$ cat config.mk
export PLATFORM = ihp-sg13g2
export DESIGN_NAME = mux_cdc_tx_arbiter_flat
export DESIGN_NICKNAME = d
export VERILOG_FILES = /design/src/rtl/mux_cdc_tx_arbiter_if.sv /design/src/rtl/mux_cdc_tx_arbiter.sv /design/src/flat_wrapper.sv
export SDC_FILE = /design/constraint.sdc
export NUM_CORES = 1
export LEC_CHECK = 0
export BUFFER_PORTS_ARGS = -buffer_cell sg13g2_buf_1
export CAP_MARGIN = 20
export CELL_PAD_IN_SITES_DETAIL_PLACEMENT = 1
export CELL_PAD_IN_SITES_GLOBAL_PLACEMENT = 1
export CORE_MARGIN = 20
export CORE_UTILIZATION = 42
export CTS_BUF_LIST = sg13g2_buf_4 sg13g2_buf_8
export CTS_CLUSTER_SIZE = 8
export DETAILED_ROUTE_END_ITERATION = 6
export GPL_TIMING_DRIVEN = 0
export PLACE_DENSITY = 0.93
export SLEW_MARGIN = 30
export SYNTH_ARGS = -nofsm -noshare
export SYNTH_HDL_FRONTEND = slang
export SYNTH_SLANG_ARGS = --single-unit
$ cat constraint.sdc
create_clock -name clk -period 1.6 [get_ports clk]
set_input_delay 0.16 -clock clk [delete_from_list [all_inputs] [get_ports clk]]
set_output_delay 0.16 -clock clk [all_outputs]
set_load 0.02 [all_outputs]
$ cat src/rtl/mux_cdc_tx_arbiter_if.sv
`default_nettype none
// ============================================================================
//  Module   : mux_cdc_tx_arbiter_if
//  Purpose  : Requester / channel bundle for mux_cdc_tx_arbiter. The master
//             modport is the arbiter side; the slave modport is the
//             requester / channel side.
//  Options  : MUX_ARB_ACK_EN adds the ack input and the err output.
//  Revision : 1.0 - initial release
// ============================================================================
interface mux_cdc_tx_arbiter_if #(
  parameter int NREQ = 4,
  parameter int DW   = 8
);
  localparam int SW = (NREQ > 1) ? $clog2(NREQ) : 1;

  logic [NREQ-1:0]    req;
  logic [NREQ*DW-1:0] req_data;
  logic [NREQ-1:0]    gnt;
  logic [DW-1:0]      tx_data;
  logic               tx_tag;
  logic [SW-1:0]      sel_id;
  logic               busy;
`ifdef MUX_ARB_ACK_EN
  logic               ack;
  logic               err;

  modport master (
    input  req, req_data, ack,
    output gnt, tx_data, tx_tag, sel_id, busy, err
  );
  modport slave (
    output req, req_data, ack,
    input  gnt, tx_data, tx_tag, sel_id, busy, err
  );
`else
  modport master (
    input  req, req_data,
    output gnt, tx_data, tx_tag, sel_id, busy
  );
  modport slave (
    output req, req_data,
    input  gnt, tx_data, tx_tag, sel_id, busy
  );
`endif
endinterface
`default_nettype wire

$ cat src/rtl/mux_cdc_tx_arbiter.sv
`default_nettype none
// ============================================================================
//  Module   : mux_cdc_tx_arbiter
//  Purpose  : Source-domain scheduler for a mux/N-flop CDC data channel.
//             Round-robins NREQ requesters, loads the winner's word, holds it
//             stable for HOLD_CYC cycles, then idles GAP_CYC cycles. tx_tag
//             toggles per word so repeated identical words remain visible.
//  Options  : MUX_ARB_ACK_EN - HOLD ends early on ack; HOLD_CYC becomes a
//             timeout that sets the sticky err flag.
//  Revision : 1.0 - initial release
// ============================================================================
module mux_cdc_tx_arbiter #(
  parameter int NREQ     = 4,
  parameter int DW       = 8,
  parameter int HOLD_CYC = 6,
  parameter int GAP_CYC  = 2
) (
  input  wire logic             clk,
  input  wire logic             rst,
  mux_cdc_tx_arbiter_if.master  bus
);
  localparam int SW      = (NREQ > 1) ? $clog2(NREQ) : 1;
  localparam int CNT_MAX = (HOLD_CYC > GAP_CYC) ? HOLD_CYC : GAP_CYC;
  localparam int CW      = (CNT_MAX > 1) ? $clog2(CNT_MAX) : 1;

  localparam logic [CW-1:0] HOLD_LOAD = CW'(HOLD_CYC - 1);
  localparam logic [CW-1:0] GAP_LOAD  = CW'((GAP_CYC > 0) ? GAP_CYC - 1 : 0);
  localparam logic [SW-1:0] LAST_RST  = SW'(NREQ - 1);

  typedef enum logic [1:0] {
    S_IDLE = 2'd0,
    S_HOLD = 2'd1,
    S_GAP  = 2'd2
  } state_t;

  state_t            state_q, state_d;
  logic [CW-1:0]     cnt_q, cnt_d;
  logic [NREQ-1:0]   gnt_q, gnt_d;
  logic [DW-1:0]     tx_data_q, tx_data_d;
  logic              tx_tag_q, tx_tag_d;
  logic [SW-1:0]     sel_q, sel_d;
  logic [SW-1:0]     last_q, last_d;
`ifdef MUX_ARB_ACK_EN
  logic              err_q, err_d;
`endif

  logic              win_found;
  logic              hi_found;
  logic [SW-1:0]     lo_idx, hi_idx, win_idx;
  logic [DW-1:0]     win_data;
  logic              hold_done;

  // Round-robin pick: lowest requester above last_q, else lowest overall (wrap).
  always_comb begin
    hi_found  = 1'b0;
    win_found = 1'b0;
    lo_idx    = '0;
    hi_idx    = '0;
    for (int j = NREQ - 1; j >= 0; j--) begin
      if (bus.req[j]) begin
        win_found = 1'b1;
        lo_idx    = SW'(j);
        if (SW'(j) > last_q) begin
          hi_found = 1'b1;
          hi_idx   = SW'(j);
        end
      end
    end
    win_idx  = hi_found ? hi_idx : lo_idx;
    win_data = '0;
    for (int j = 0; j < NREQ; j++) begin
      if (win_idx == SW'(j)) begin
        win_data = bus.req_data[j*DW +: DW];
      end
    end
  end

  // Next-state and output-register logic for the IDLE/HOLD/GAP sequencer.
  always_comb begin
    state_d   = state_q;
    cnt_d     = cnt_q;
    gnt_d     = '0;
    tx_data_d = tx_data_q;
    tx_tag_d  = tx_tag_q;
    sel_d     = sel_q;
    last_d    = last_q;
    hold_done = 1'b0;
`ifdef MUX_ARB_ACK_EN
    err_d     = err_q;
`endif
    case (state_q)
      S_IDLE: begin
        if (win_found) begin
          tx_data_d        = win_data;
          tx_tag_d         = ~tx_tag_q;
          gnt_d[win_idx]   = 1'b1;
          sel_d            = win_idx;
          last_d           = win_idx;
          cnt_d            = HOLD_LOAD;
          state_d          = S_HOLD;
        end
      end
      S_HOLD: begin
`ifdef MUX_ARB_ACK_EN
        // An ack on the final count still counts as a capture, not a timeout.
        if (bus.ack) begin
          hold_done = 1'b1;
        end else if (cnt_q == '0) begin
          hold_done = 1'b1;
          err_d     = 1'b1;
        end
`else
        hold_done = (cnt_q == '0);
`endif
        if (hold_done) begin
          if (GAP_CYC == 0) begin
            state_d = S_IDLE;
            cnt_d   = '0;
          end else begin
            state_d = S_GAP;
            cnt_d   = GAP_LOAD;
          end
        end else begin
          cnt_d = cnt_q - 1'b1;
        end
      end
      S_GAP: begin
        if (cnt_q == '0) begin
          state_d = S_IDLE;
        end else begin
          cnt_d = cnt_q - 1'b1;
        end
      end
      default: begin
        state_d = S_IDLE;
        cnt_d   = '0;
      end
    endcase
  end

  // State and output registers; reset aborts any word in flight.
  always_ff @(posedge clk) begin
    if (rst) begin
      state_q   <= S_IDLE;
      cnt_q     <= '0;
      gnt_q     <= '0;
      tx_data_q <= '0;
      tx_tag_q  <= 1'b0;
      sel_q     <= '0;
      last_q    <= LAST_RST;
`ifdef MUX_ARB_ACK_EN
      err_q     <= 1'b0;
`endif
    end else begin
      state_q   <= state_d;
      cnt_q     <= cnt_d;
      gnt_q     <= gnt_d;
      tx_data_q <= tx_data_d;
      tx_tag_q  <= tx_tag_d;
      sel_q     <= sel_d;
      last_q    <= last_d;
`ifdef MUX_ARB_ACK_EN
      err_q     <= err_d;
`endif
    end
  end

  assign bus.gnt     = gnt_q;
  assign bus.tx_data = tx_data_q;
  assign bus.tx_tag  = tx_tag_q;
  assign bus.sel_id  = sel_q;
  assign bus.busy    = (state_q != S_IDLE);
`ifdef MUX_ARB_ACK_EN
  assign bus.err     = err_q;
`endif

endmodule
`default_nettype wire

$ cat src/flat_wrapper.sv
// flat-port wrapper written by rule: the top's interface ports become plain ports
module mux_cdc_tx_arbiter_flat 
#(
  parameter int NREQ     = 4,
  parameter int DW       = 8,
  parameter int HOLD_CYC = 6,
  parameter int GAP_CYC  = 2
)
  (clk, rst, bus_req, bus_req_data, bus_gnt, bus_tx_data, bus_tx_tag, bus_sel_id, bus_busy);
  mux_cdc_tx_arbiter_if #(.NREQ(NREQ), .DW(DW)) bus_i ();
  input  wire logic clk;
  input  wire logic rst;
  input wire logic [$bits(bus_i.req)-1:0] bus_req;
  input wire logic [$bits(bus_i.req_data)-1:0] bus_req_data;
  output wire logic [$bits(bus_i.gnt)-1:0] bus_gnt;
  output wire logic [$bits(bus_i.tx_data)-1:0] bus_tx_data;
  output wire logic [$bits(bus_i.tx_tag)-1:0] bus_tx_tag;
  output wire logic [$bits(bus_i.sel_id)-1:0] bus_sel_id;
  output wire logic [$bits(bus_i.busy)-1:0] bus_busy;
  assign bus_i.req = bus_req;
  assign bus_i.req_data = bus_req_data;
  assign bus_gnt = bus_i.gnt;
  assign bus_tx_data = bus_i.tx_data;
  assign bus_tx_tag = bus_i.tx_tag;
  assign bus_sel_id = bus_i.sel_id;
  assign bus_busy = bus_i.busy;
  mux_cdc_tx_arbiter #(.NREQ(NREQ), .DW(DW), .HOLD_CYC(HOLD_CYC), .GAP_CYC(GAP_CYC)) u_core (.clk(clk), .rst(rst), .bus(bus_i));
endmodule
Word-level counts from Yosys, hierarchy flattened:

Cells that the tools add are included.

* bits in registers: 22
* latch bits: 0
* bits in writable memories: 0
* memory bits (read-only): 0
* bits of input ports: 38
* output and inout port bits: 16
* logic and storage cells: 69
* memories kept: 0

* $add $sub $neg: 1
* multipliers: 0
* divide/modulo/power cells: 0
* $lt $le $gt $ge: 5
* equal/unequal tests: 9
* shift operators: 0
* multiplexer cells: 35
* bitwise gates (word level): 3
* reductions and logical operators: 9

Operators by type and width (count)
* 8-bit two-way mux: 4
* 2-bit two-way mux: 14
* 1-bit two-way mux: 11
* 3-bit two-way mux: 3
* 3-bit case mux with 3 select lines: 1
* 2-bit == test (second input constant): 3
* 2-bit by 1-bit inequality test with 1-bit output (second input constant): 3
* 2-bit case mux with 3 select lines: 1
* 2-bit by 1-bit == test with 1-bit output (second input constant): 2
* 2-bit greater-than comparator (first input constant): 2
* 2-bit logical NOT: 2
* 2-bit AND reduction: 2
* 3-bit logical NOT: 1
* 2-bit by 3-bit less-than comparator with 1-bit output (second input constant): 1
* 1-bit inverter: 3
* 3-bit AND reduction: 1
* 3-bit OR reduction: 1
* 3-bit by 1-bit subtractor with 3-bit output (second input constant): 1
* 1-bit demux with 2-bit select: 1
* 2-bit by 1-bit greater-or-equal comparator with 1-bit output (second input constant): 1
* 1-bit by 2-bit greater-than comparator with 1-bit output (first input constant): 1
* 2-bit inequality test (second input constant): 1
* 2-bit nonzero test: 1
* 1-bit logical AND: 1

Depth between registers and ports, before layout:

Gate-level depths: netlist of run 1.

* word-level depth: 13
* mapped depth: 7
* gate-level depth less buffers: 5

Worst setup path after synthesis of run 1:

OpenSTA, ideal clock, no wires.

* path type: register -> register
* from: register u_core.last_q[1]
* to: register u_core.tx_data_q[0], in the netlist u_core.bus.tx_data[0]
* library setup time: 0.138 ns
* data arrival time: 0.793 ns
* required time: 1.462 ns
* slack: 0.668 ns
* stages on the path, launching flop included: 7
* path buffers: 2
* clock period less this slack: 0.932 ns
* path through: dfrbpq_1 buf_8 a21o_1 a221oi_1 buf_2 a221oi_1 a221oi_1

* longest elaborated chain between the ends: 13
* elaborated cells between the ends (all ways): 24
* those cells by class: 3 x order compare; 3 x eq/ne; 17 x mux; 1 x reduce/logical

Ends and longest elaborated chain
* from (decl): line mux_cdc_tx_arbiter.sv:42 `logic [SW-1:0] last_q, last_d;`
* from (signal assigned): line mux_cdc_tx_arbiter.sv:161 `last_q <= last_d;`
* 2-bit greater-than comparator: line mux_cdc_tx_arbiter.sv:63 `if (SW'(j) > last_q) begin`
* 2-bit two-way mux / 1-bit two-way mux (equally long branches): line mux_cdc_tx_arbiter.sv:63
* 2-bit two-way mux / 1-bit two-way mux (equally long branches): line mux_cdc_tx_arbiter.sv:60 `if (bus.req[j]) begin`
* 2-bit two-way mux / 1-bit two-way mux (equally long branches): line mux_cdc_tx_arbiter.sv:63
* 2-bit two-way mux / 1-bit two-way mux (equally long branches): line mux_cdc_tx_arbiter.sv:60
* 2-bit two-way mux / 1-bit two-way mux (equally long branches): line mux_cdc_tx_arbiter.sv:63
* 2-bit two-way mux / 1-bit two-way mux (equally long branches): line mux_cdc_tx_arbiter.sv:60
* 2-bit two-way mux *: line mux_cdc_tx_arbiter.sv:69 `win_idx = hi_found ? hi_idx : lo_idx;`
* 2-bit logical NOT: line mux_cdc_tx_arbiter.sv:72 `if (win_idx == SW'(j)) begin`
* 8-bit two-way mux (3 in a row): line mux_cdc_tx_arbiter.sv:72
* 8-bit two-way mux *: line mux_cdc_tx_arbiter.sv:72
* to (signal assigned): line mux_cdc_tx_arbiter.sv:158 `tx_data_q <= tx_data_d;`
* to (decl): line mux_cdc_tx_arbiter.sv:39 `logic [DW-1:0] tx_data_q, tx_data_d;`

Mark *: on every way between the ends. The rest lies on a longest branch, timed or not.
A chain may end at the register's enable or synchronous reset.

Final worst setup path of run 1:

* from: register u_core.last_q[1]
* to: register u_core.tx_data_q[6], in the netlist u_core.bus.tx_data[6]

The elaborated chain is that of the path after synthesis.

==> summary.md, run 1 <==
| Metric | Value |
|---|---|
| RSZ-0062 raised after global routing | no |
| Area Overhead vs Synth | 29.38% |
| Util after Layout | between 50% and 60% |
| Yosys warning count | 1 |
| Commonest non-fill, non-tap cells in the layout | 63 x buf_1, 22 x inv_1, 22 x dfrbpq_1, 22 x tiehi, 18 x a221oi_1 |
| Final total power | roughly 1.5 mW |
| Cell Rows | 19 |
| Power per standard cell area | 504.2 nW/µm² |
| Maximum vdd drop | ~0.004 V |
| Synth Register Bits | 22 |
| Status | complete, no violations |
| Most frequent cell on the critical path | buf_1 |
| Metal4 usage | 0% |
| Clk buf depth | 2 |
| Via count | 1317 |
| Reg-to-reg startpoint | u_core.last_q[1]$_SDFFE_PP1P_ |
| Largest net degree at the start of global routing | 9 |
| Hold WS | between 150 and 200 ps |
| H-tree Lvls | 2 |
| CP endpoint kind | flop |
| Routed WL per cell | 25.27 µm |
| Vias per Instance | about 5.5 |
| Fin crit period | between 1000 and 1500 ps |
| Library cells used by synthesis | 25 |
| Vias in the first global route | between 1000 and 1500 |
| Most common cell after layout, fill and taps aside | buf_1 |
| CTS tree | built |
| Die X | ~110 µm |
| Initial Util | around 44% |
| Setup violators final | 0 |
| CP Launch Type | flop |
| Drt first-iter violations | 81 |
| Final nets | roughly 280 |
| Syn Inst Count | 147 |
| Area of the multi-input gates | approximately 1000 µm² |
| Max-fanout violation count | 0 |
| Global-route wire length before repair | 9237 µm |
| Syn avg cell area | approximately 16 µm² |
| CTS Buf Count | 5 |
| Reg clk slew, reported paths | ~50 ps |
| Hold path depth | 3 |
| Initial antenna violation count | 0 |
| Worst stage delay on the critical path | 210 ps |
| IO Count | 54 |
| Die area | approximately 13000 µm² |
| CP arrival | ~1500 ps |
| CP Depth | 9 |
| Fillers | between 400 and 500 |
| Share of the synthesized area in the top cell type | a little under half |
| Gpl congestion | ~0.48 |
| WS Path Type | flop to flop |
| Final Max Tran Viols | 0 |
| Worst-Skew Late Latency | ~190 ps |
| GRT Metal3 Usage | 9.949% |
| Tcrit/Tclk final | between 90% and 100% |
| Grt peak-use layer | Metal2 |
| Cts hold-fix bufs | 0 |
| CP endpoint | u_core.bus.tx_data[6]$_SDFFE_PP0P_ |
| Max Cap Viol | 0 |
| RR Endpoint | u_core.bus.tx_data[6]$_SDFFE_PP0P_ |
| Mapped cell area | ~2400 µm² |
| Synth area leader | dfrbpq_1 |
| Well Taps | 0 |
| Rel. slew slack | roughly 92% |
| Hold Fails Final Rpt | 0 |
| Max FO, Critical Path | 8 |
| P_leak | 126.8 nW |
| Total core area | 5343 µm² |
| Cell family with most CP delay | buffers and inverters |
| Number of diodes | 0 |
| Clk sink count | 22 |
| CTS-repair resized insts | 0 |
| Post-DP HPWL | approximately 5000 µm |
| Clock root cell | buf_4 |
| ANT nets after route | 0 |
| Total gr overflow | 0 |
| FMAX | between 600 and 700 MHz |
| Total wire length | approximately 6000 µm |
| Clk_skew | ~4.2 ps |
| Final WS setup | about 160 ps |
| Reg2Reg Depth | 9 |
| Sum of negative setup slack | 0 ps |
| Measured slew at the worst slew-check pin | just over 200 ps |
| Reg2reg setup slack | 160 ps |
| Crit path buffers/inverters | 4 |
| Critical-path cell list | buf_8 > buf_1 > nand2_1 > a21oi_1 > or2_1 > buf_4 > buf_1 > a22oi_1 > a221oi_1 |
| Crit path required time | between 1500 and 2000 ps |
| Register area | between 1000 and 1500 µm² |
| Crit path max-delay cell type | dfrbpq_1 |
| HP Class | primary input to flop |
| Post-synthesis sequential area ratio | 45.70% |
| Share of post-route cells with drive strength above 1 | 7.143% |
| Aggregate global-route resource usage | under 10% |
| Input/output buffers | 53 |
| # Post-CTS Setup Buffers | 0 |
| DRC errors left | 0 |
| Top cells by area, synth | dfrbpq_1 46%, a221oi_1 11%, inv_1 4.6% |
| Start point of the critical path | u_core.last_q[1]$_SDFFE_PP1P_ |
| DIE HEIGHT | between 100 and 150 µm |
| Place WS | between 20 and 25 ps |
| GRT Metal2 Usage | about 17% |
| Drt first pass iters | 4 |
-- how the worst min path moves through the flow --
stage | from | to
3_3_place_gp | u_core.bus.sel_id[1]$_SDFFE_PP0P_ | u_core.bus.sel_id[1]$_SDFFE_PP0P_
6_report | rst | u_core.last_q[0]$_SDFFE_PP1P_
2_1_floorplan | rst | u_core.last_q[0]$_SDFFE_PP1P_
4_1_cts | rst | u_core.last_q[0]$_SDFFE_PP1P_
3_5_place_dp | u_core.bus.sel_id[1]$_SDFFE_PP0P_ | u_core.bus.sel_id[1]$_SDFFE_PP0P_
5_1_grt | rst | u_core.last_q[0]$_SDFFE_PP1P_
-- report_power, final --
part           internal [mW]  switching, mW  total (mW)
combinational          0.182          0.234       0.416
sequential             0.849         0.0353       0.884
clock                  0.119          0.120       0.239
-- final cells by class --
class	count	area share, %
tie	22	5.232
buffer	10	5.291
inverter	20	3.567
sequential	22	35.31
clock buffer	5	2.378
timing repair buffer	63	14.98
multi-input combinational	94	32.88
clock inverter	2	0.3567
-- state kept, by name (all words and copies together) (netlist names) --
register / cells
u_core.bus.sel_id: 2
u_core.state_q: 2
u_core.bus.tx_tag: 1
u_core.last_q: 2
u_core.bus.gnt: 4
u_core.cnt_q: 3
u_core.bus.tx_data: 8
-- stage by stage --
step	instances	area [µm²]
final	238	3052
after global routing	238	3052
after CTS	238	3052
after detailed placement	231	2968
after global placement	221	2896
after floorplan	168	2511
-- cell usage after synthesis --
cell type and count:
buf_4 4, or2_2 1, xor2_1 2, inv_1 20, a21oi_1 10, or2_1 3, nand2_1 4, a21oi_2 1
buf_8 3, buf_2 2, nor3_1 9, nor4_1 1, nor2_2 1, and2_1 5, mux2_1 3, a22oi_1 10
dfrbpq_1 22, a221oi_1 18, nand2b_1 2, tiehi 1, dlygate4sd1_1 1, nor2_1 10, nor2b_1 4, o21ai_1 7
a21o_1 3
-- logic make-up after synthesis --
kind of cell / after synthesis / synth area share, %
AOI/OAI and AO/OA: 49 / 24.45
xor gates and xnor gates: 2 / 1.231
buffers and inverters: 30 / 11.46
DFF: 22 / 45.70
muxes: 3 / 2.308
other: 1 / 0.3077
and+or+nand+nor: 40 / 14.54
-- worst min-delay path, delay by kind of cell --
| family | cells | cell delay (ps) |
|---|---|---|
| buf+inv | 2 | 120 |
| compound gates | 1 | 50 |
-- layer usage --
| layer | wire (µm) | up-vias |
|---|---|---|
| Metal1 | - | 701 |
| Metal2 | 3145 | 600 |
| Metal3 | 2747 | 16 |
| Metal4 | 121 | 0 |
| Metal5 | 0 | - |
Power figures use the tool's default switching activity.
==> inputs of run 2 (changes only) <==
--- a/config.mk
+++ b/config.mk
@@ -5,17 +5,18 @@
 export SDC_FILE = /design/constraint.sdc
 export NUM_CORES = 1
 export LEC_CHECK = 0
-export BUFFER_PORTS_ARGS = -buffer_cell sg13g2_buf_1
 export CAP_MARGIN = 20
 export CELL_PAD_IN_SITES_DETAIL_PLACEMENT = 1
 export CELL_PAD_IN_SITES_GLOBAL_PLACEMENT = 1
 export CORE_MARGIN = 20
-export CORE_UTILIZATION = 42
+export CORE_UTILIZATION = 52
 export CTS_BUF_LIST = sg13g2_buf_4 sg13g2_buf_8
 export CTS_CLUSTER_SIZE = 8
 export DETAILED_ROUTE_END_ITERATION = 6
+export DONT_BUFFER_PORTS = 1
 export GPL_TIMING_DRIVEN = 0
 export PLACE_DENSITY = 0.93
+export REMOVE_ABC_BUFFERS = 1
 export SLEW_MARGIN = 30
 export SYNTH_ARGS = -nofsm -noshare
 export SYNTH_HDL_FRONTEND = slang
==> run 2 against run 1 <==
Net effect:
- sequential cell count is the same
- wire length decreased by 5.2%
- sequential share of layout area grew 7.7 points
- clock skew is 0.95 ps higher
- clock power up 3%
- worst setup slack improved by 54 ps
- register-to-register slack improved by 50 ps
- maximum frequency rose by 3.8%
==> summary.md, run 2 (synthesized netlist as in run 1, its figures left out) <==
| Metric | Value |
|---|---|
| Die X | 107.4 µm |
| Die area | between 10000 and 15000 µm² |
| H-tree Lvls | 2 |
| Clock root cell | buf_4 |
| FMAX | 719.1 MHz |
| Fin crit period | 1391 ps |
| Global-route wire length before repair | between 8000 and 9000 µm |
| Max-fanout violation count | 0 |
| Fillers | 299 |
| Sequential Power Share | between 60% and 70% |
| WS Path Type | flop to flop |
| Placed cell count | 168 |
| Rel. slew slack | about nine tenths |
| Measured slew at the worst slew-check pin | around 280 ps |
| Cell family with most CP delay | compound AO/OA/AOI/OAI gates |
| Total gr overflow | 0 |
| Cell Rows | 17 |
| Grt peak-use layer | Metal2 |
| Initial Util | roughly 55% |
| Max reg flops | 8 |
| Vias per Instance | ~6.5 |
| Via count | between 1000 and 1500 |
| Commonest non-fill, non-tap cells in the layout | 22 x inv_1, 22 x dfrbpq_1, 22 x tiehi |
| Gpl congestion | roughly 0.50 |
| Worst stage delay on the critical path | 230 ps |
| DIE HEIGHT | 107.4 µm |
| Routed WL per cell | 32.59 µm |
| Share of post-route cells with drive strength above 1 | 4.571% |
| P_leak | between 100 and 150 nW |
| RSZ-0062 raised after global routing | no |
| ANT nets after route | 0 |
| Max Cap Viol | 0 |
| Input/output buffers | 0 |
| Sw frac | approximately a quarter |
| Cts hold-fix bufs | 0 |
| Metal4 usage | 0% |
| Post-DP HPWL | between 4000 and 5000 µm |
| Final nets | 213 |
| Maximum vdd drop | 0.004217 V |
| Total core area | 4287 µm² |
| CP arrival | between 1000 and 1500 ps |
| Crit path required time | around 1600 ps |
| Max FO, Critical Path | 8 |
| Total wire length | between 5000 and 6000 µm |
| CP endpoint kind | flop |
| IO Count | 54 |
| Number of diodes | 0 |
| Drt first-iter violations | between 100 and 150 |
| Util after Layout | between 50 and 60% |
| HP Class | primary input to flop |
| Drt first pass iters | 4 |
| Net switching power | around 370 µW |
| Internal power | 1.077 mW |
| Status | complete, no violations |
| # Post-CTS Setup Buffers | 0 |
| Hold Fails Final Rpt | 0 |
| GRT Metal3 Usage | just under 9% |
| CTS Buf Count | 5 |
| Area Overhead vs Synth | 6.231% |
| Reg clk slew, reported paths | about 50 ps |
| Crit path buffers/inverters | 3 |
| Crit path max-delay cell type | buf_1 |
| Aggregate global-route resource usage | ~7.3% |
| DRC errors left | 0 |
| Reg2reg setup slack | about 210 ps |
| Clk sink count | 22 |
| CTS tree | built |
| Register area | about 1100 µm² |
| Final Max Tran Viols | 0 |
| Clk_skew | about 5 ps |
| Critical-path cell list | buf_1 > inv_1 > a21oi_1 > o21ai_1 > buf_1 > a221oi_1 > a221oi_1 |
| Hold WS | approximately 16 ps |
| GRT Metal2 Usage | about 22% |
| Clock Power Share | between 15 and 20% |
| Final total power | about 1.4 mW |
| Final std cells w/o fill | approximately 180 |
| Clk buf depth | 2 |
| Power per standard cell area | 576.2 nW/µm² |
| Comb pwr share | a little under a fifth |
| Vias in the first global route | between 1000 and 1500 |
| Tcrit/Tclk final | ~87% |
| Setup violators final | 0 |
| CP Launch Type | flop |
| CTS-repair resized insts | 0 |
| Worst-Skew Late Latency | 190 ps |
| Largest net degree at the start of global routing | 22 |
| Well Taps | 0 |
| Area of the multi-input gates | 1003 µm² |
| Initial antenna violation count | 0 |
==> run 2: cell types whose count changed in the layout (fill, tap and decap cells not counted) <==
cell | previous run | this run
buf_1 | 63 | 10
buf_2 | 2 | 0
buf_4 | 9 | 5
buf_8 | 3 | 0
dlygate4sd1_1 | 1 | 0
==> run 2: final timing paths <==
path	start	endpoint	cells after the start
max	u_core.last_q[1]$_SDFFE_PP1P_	u_core.bus.tx_data[4]$_SDFFE_PP0P_	7
min	rst	u_core.bus.sel_id[1]$_SDFFE_PP0P_	1
max reg2reg	u_core.last_q[1]$_SDFFE_PP1P_	u_core.bus.tx_data[4]$_SDFFE_PP0P_	7
min reg2reg	u_core.cnt_q[2]$_SDFFE_PP0P_	u_core.cnt_q[2]$_SDFFE_PP0P_	2
==> run 2: final cells by class <==
type                       instances  area share, %
clock buffer                       5          2.896
clock inverter                     2         0.4345
inverter                          20          4.345
multi-input combinational         94          40.04
sequential                        22          43.01
tie                               22          6.372
timing repair buffer              10          2.896
==> run 2: per-stage QoR <==
step	area (µm²)	TNS (ps)	setup WS, ps
global placement	2350	-1652	-167.6
floorplan	2350	0	192.8
CTS	2506	0	220.5
finish	2506	0	209.4
global route	2506	0	66.02
detailed placement	2422	0	256.0
==> run 2: per-layer routing <==
metal	wire length (µm)	vias up
Metal1	-	581
Metal2	3327	524
Metal3	2227	26
Metal5	0	-
Metal4	148	0
==> run 2: power by group through the flow <==
stage	clock (mW)	combinational (mW)	sequential, mW
6_report	0.246	0.267	0.930
5_1_grt	0.271	0.301	0.939
4_1_cts	0.251	0.266	0.934
3_5_place_dp	0	0.263	0.943
3_3_place_gp	0	0.224	0.944
2_1_floorplan	0	0.190	0.926
==> inputs of run 3 (changes only) <==
--- a/config.mk
+++ b/config.mk
@@ -9,13 +9,13 @@
 export CELL_PAD_IN_SITES_DETAIL_PLACEMENT = 1
 export CELL_PAD_IN_SITES_GLOBAL_PLACEMENT = 1
 export CORE_MARGIN = 20
-export CORE_UTILIZATION = 52
+export CORE_UTILIZATION = 44
 export CTS_BUF_LIST = sg13g2_buf_4 sg13g2_buf_8
 export CTS_CLUSTER_SIZE = 8
 export DETAILED_ROUTE_END_ITERATION = 6
 export DONT_BUFFER_PORTS = 1
 export GPL_TIMING_DRIVEN = 0
-export PLACE_DENSITY = 0.93
+export PLACE_DENSITY = 0.78
 export REMOVE_ABC_BUFFERS = 1
 export SLEW_MARGIN = 30
 export SYNTH_ARGS = -nofsm -noshare
==> constraint.sdc (replaced) <==
create_clock -name clk -period 1.23 [get_ports clk]
set_input_delay 0.123 -clock clk [delete_from_list [all_inputs] [get_ports clk]]
set_output_delay 0.123 -clock clk [all_outputs]
set_load 0.02 [all_outputs]
==> run 3 against run 2 <==
Net effect:
- non-clock buffer count up 7
- sequential share of layout area down 2.2 points
- worst setup slack worse by 130 ps
- critical endpoint is now u_core.bus.tx_data[0]$_SDFFE_PP0P_
==> summary.md, run 3 (synthesized netlist as in run 1, its figures left out) <==
| Metric | Value |
|---|---|
| Status | complete, no violations |
| DIE HEIGHT | 113.2 µm |
| H-tree Lvls | 2 |
| Input/output buffers | 0 |
| Global-route wire length before repair | between 9000 and 10000 µm |
| Gpl congestion | roughly 0.50 |
| CTS Buf Count | 5 |
| DRC errors left | 0 |
| CP arrival | 1190 ps |
| Die X | 113.2 µm |
| Tcrit/Tclk final | slightly above 90% |
| WS Path Type | flop to flop |
| Vias in the first global route | ~1200 |
| Max-fanout violation count | 0 |
| Net switching power | about 500 µW |
| Via count | 1177 |
| Max FO, Critical Path | 8 |
| Max reg flops | 8 |
| Vias per Instance | 6.467 |
| FMAX | 870.5 MHz |
| Final nets | 220 |
| Clock root cell | buf_4 |
| Place WS | -185.2 ps |
| IO Count | between 50 and 60 |
| Worst-Skew Late Latency | about 190 ps |
| Initial antenna violation count | 0 |
| Rel. slew slack | between 90% and 100% |
| Hold Fails Final Rpt | 0 |
| CP endpoint kind | flop |
| Worst stage delay on the critical path | between 200 and 250 ps |
| Drt first pass iters | 4 |
| Internal power | roughly 1.4 mW |
| Most frequent cell on the critical path | a221oi_1 |
| Drt first-iter violations | roughly 110 |
| Post-DP HPWL | between 4000 and 5000 µm |
| Cell family with most CP delay | compound AO/OA/AOI/OAI gates |
| Reg clk slew, reported paths | 50 ps |
| Maximum vdd drop | about 0.0081 V |
| Largest net degree at the start of global routing | 16 |
| ANT nets after route | 0 |
| Fin crit period | between 1000 and 1500 ps |
| Total wire length | approximately 6000 µm |
| Fin area | 2653 µm² |
| Sequential Power Share | about 63% |
| Clk sink count | 22 |
| Max Cap Viol | 0 |
| Initial Util | 47.51% |
| Routed WL per cell | roughly 33 µm |
| Clk buf depth | 2 |
| CP Launch Type | flop |
| Clock Power Share | between 15 and 20% |
| Well Taps | 0 |
| Sw frac | 25.19% |
| Crit path max-delay cell type | dfrbpq_1 |
| P_leak | ~140 nW |
| Area Overhead vs Synth | 12.46% |
| Number of diodes | 0 |
| Cell Rows | 18 |
| Sum of negative setup slack | 0 ps |
| Aggregate global-route resource usage | about 6.8% |
| Final WS setup | between 80 and 90 ps |
| Critical-path cell list | inv_1 > a221oi_1 > buf_2 > a221oi_1 > a221oi_1 |
| Comb pwr share | approximately a fifth |
| Crit path required time | around 1300 ps |
| Measured slew at the worst slew-check pin | around 210 ps |
| Final Max Tran Viols | 0 |
| Post-DP Area | between 2000 and 2500 µm² |
| Commonest non-fill, non-tap cells in the layout | 22 x inv_1, 22 x tiehi, 19 x dfrbpq_1 |
| Crit path buffers/inverters | 2 |
| Clk_skew | 3.493 ps |
| Die area | around 13000 µm² |
| CTS tree | built |
| Total core area | between 4000 and 5000 µm² |
| Power per standard cell area | ~730 nW/µm² |
| HP Class | primary input to flop |
| Hold WS | around 36 ps |
| Fillers | about 350 |
| Total gr overflow | 0 |
| Setup violators final | 0 |
| Util after Layout | roughly 53% |
| Share of post-route cells with drive strength above 1 | between 10% and 20% |
run 3: area by class of cell:
cell class | count | area (µm²) | area share (%)
sequential | 22 | 1083 | 40.83
multi-input combinational | 94 | 1003 | 37.82
timing repair buffer | 17 | 214.1 | 8.071
tie | 22 | 159.7 | 6.019
inverter | 20 | 108.9 | 4.104
clock buffer | 5 | 72.58 | 2.736
clock inverter | 2 | 10.89 | 0.4104
run 3: final timing paths:
check,endpoint,cells after the start,slack [ps],from
min,u_core.last_q[0]$_SDFFE_PP1P_,2,40,rst
min reg2reg,u_core.cnt_q[2]$_SDFFE_PP0P_,2,340,u_core.cnt_q[2]$_SDFFE_PP0P_
max,u_core.bus.tx_data[0]$_SDFFE_PP0P_,5,80,u_core.last_q[0]$_SDFFE_PP1P_
max reg2reg,u_core.bus.tx_data[0]$_SDFFE_PP0P_,5,80,u_core.last_q[0]$_SDFFE_PP1P_
run 3: through the flow:
stage	power [mW]	std cells
finish	1.934	182
global route	2.040	182
CTS	1.914	177
detailed placement	1.565	167
global placement	1.521	158
floorplan	1.451	158
run 3: power by group through the flow:
stage          Clock, mW  Sequential (mW)  Combinational [mW]
6_report           0.319             1.22               0.399
5_1_grt            0.359             1.23               0.454
4_1_cts            0.332             1.22               0.366
3_5_place_dp           0             1.23               0.337
3_3_place_gp           0             1.23               0.292
2_1_floorplan          0             1.20               0.247
run 3: timing repair:
action / CTS / global route
endpoints found under the setup margin: 11 / 11
pin swaps: 0 / 3
hold buffers: 3 / 0
setup buffers: 0 / 3
endpoints found under the hold margin: 15 / 0
gates resized for setup: 10 / 10
run 3: worst register-to-register path, stage delays in order, from the launching register on:
cell and delay [ps]:
dfrbpq_1 240, inv_1 100, a221oi_1 210, buf_2 190
a221oi_1 90, a221oi_1 170
run 3: per-layer routing:
metal,GRT usage [%],up-vias,wire length [µm]
Metal1,-,594,-
Metal2,18.72,536,3307
Metal3,9.073,47,2439
Metal4,0.6878,0,341
Metal5,0,-,0
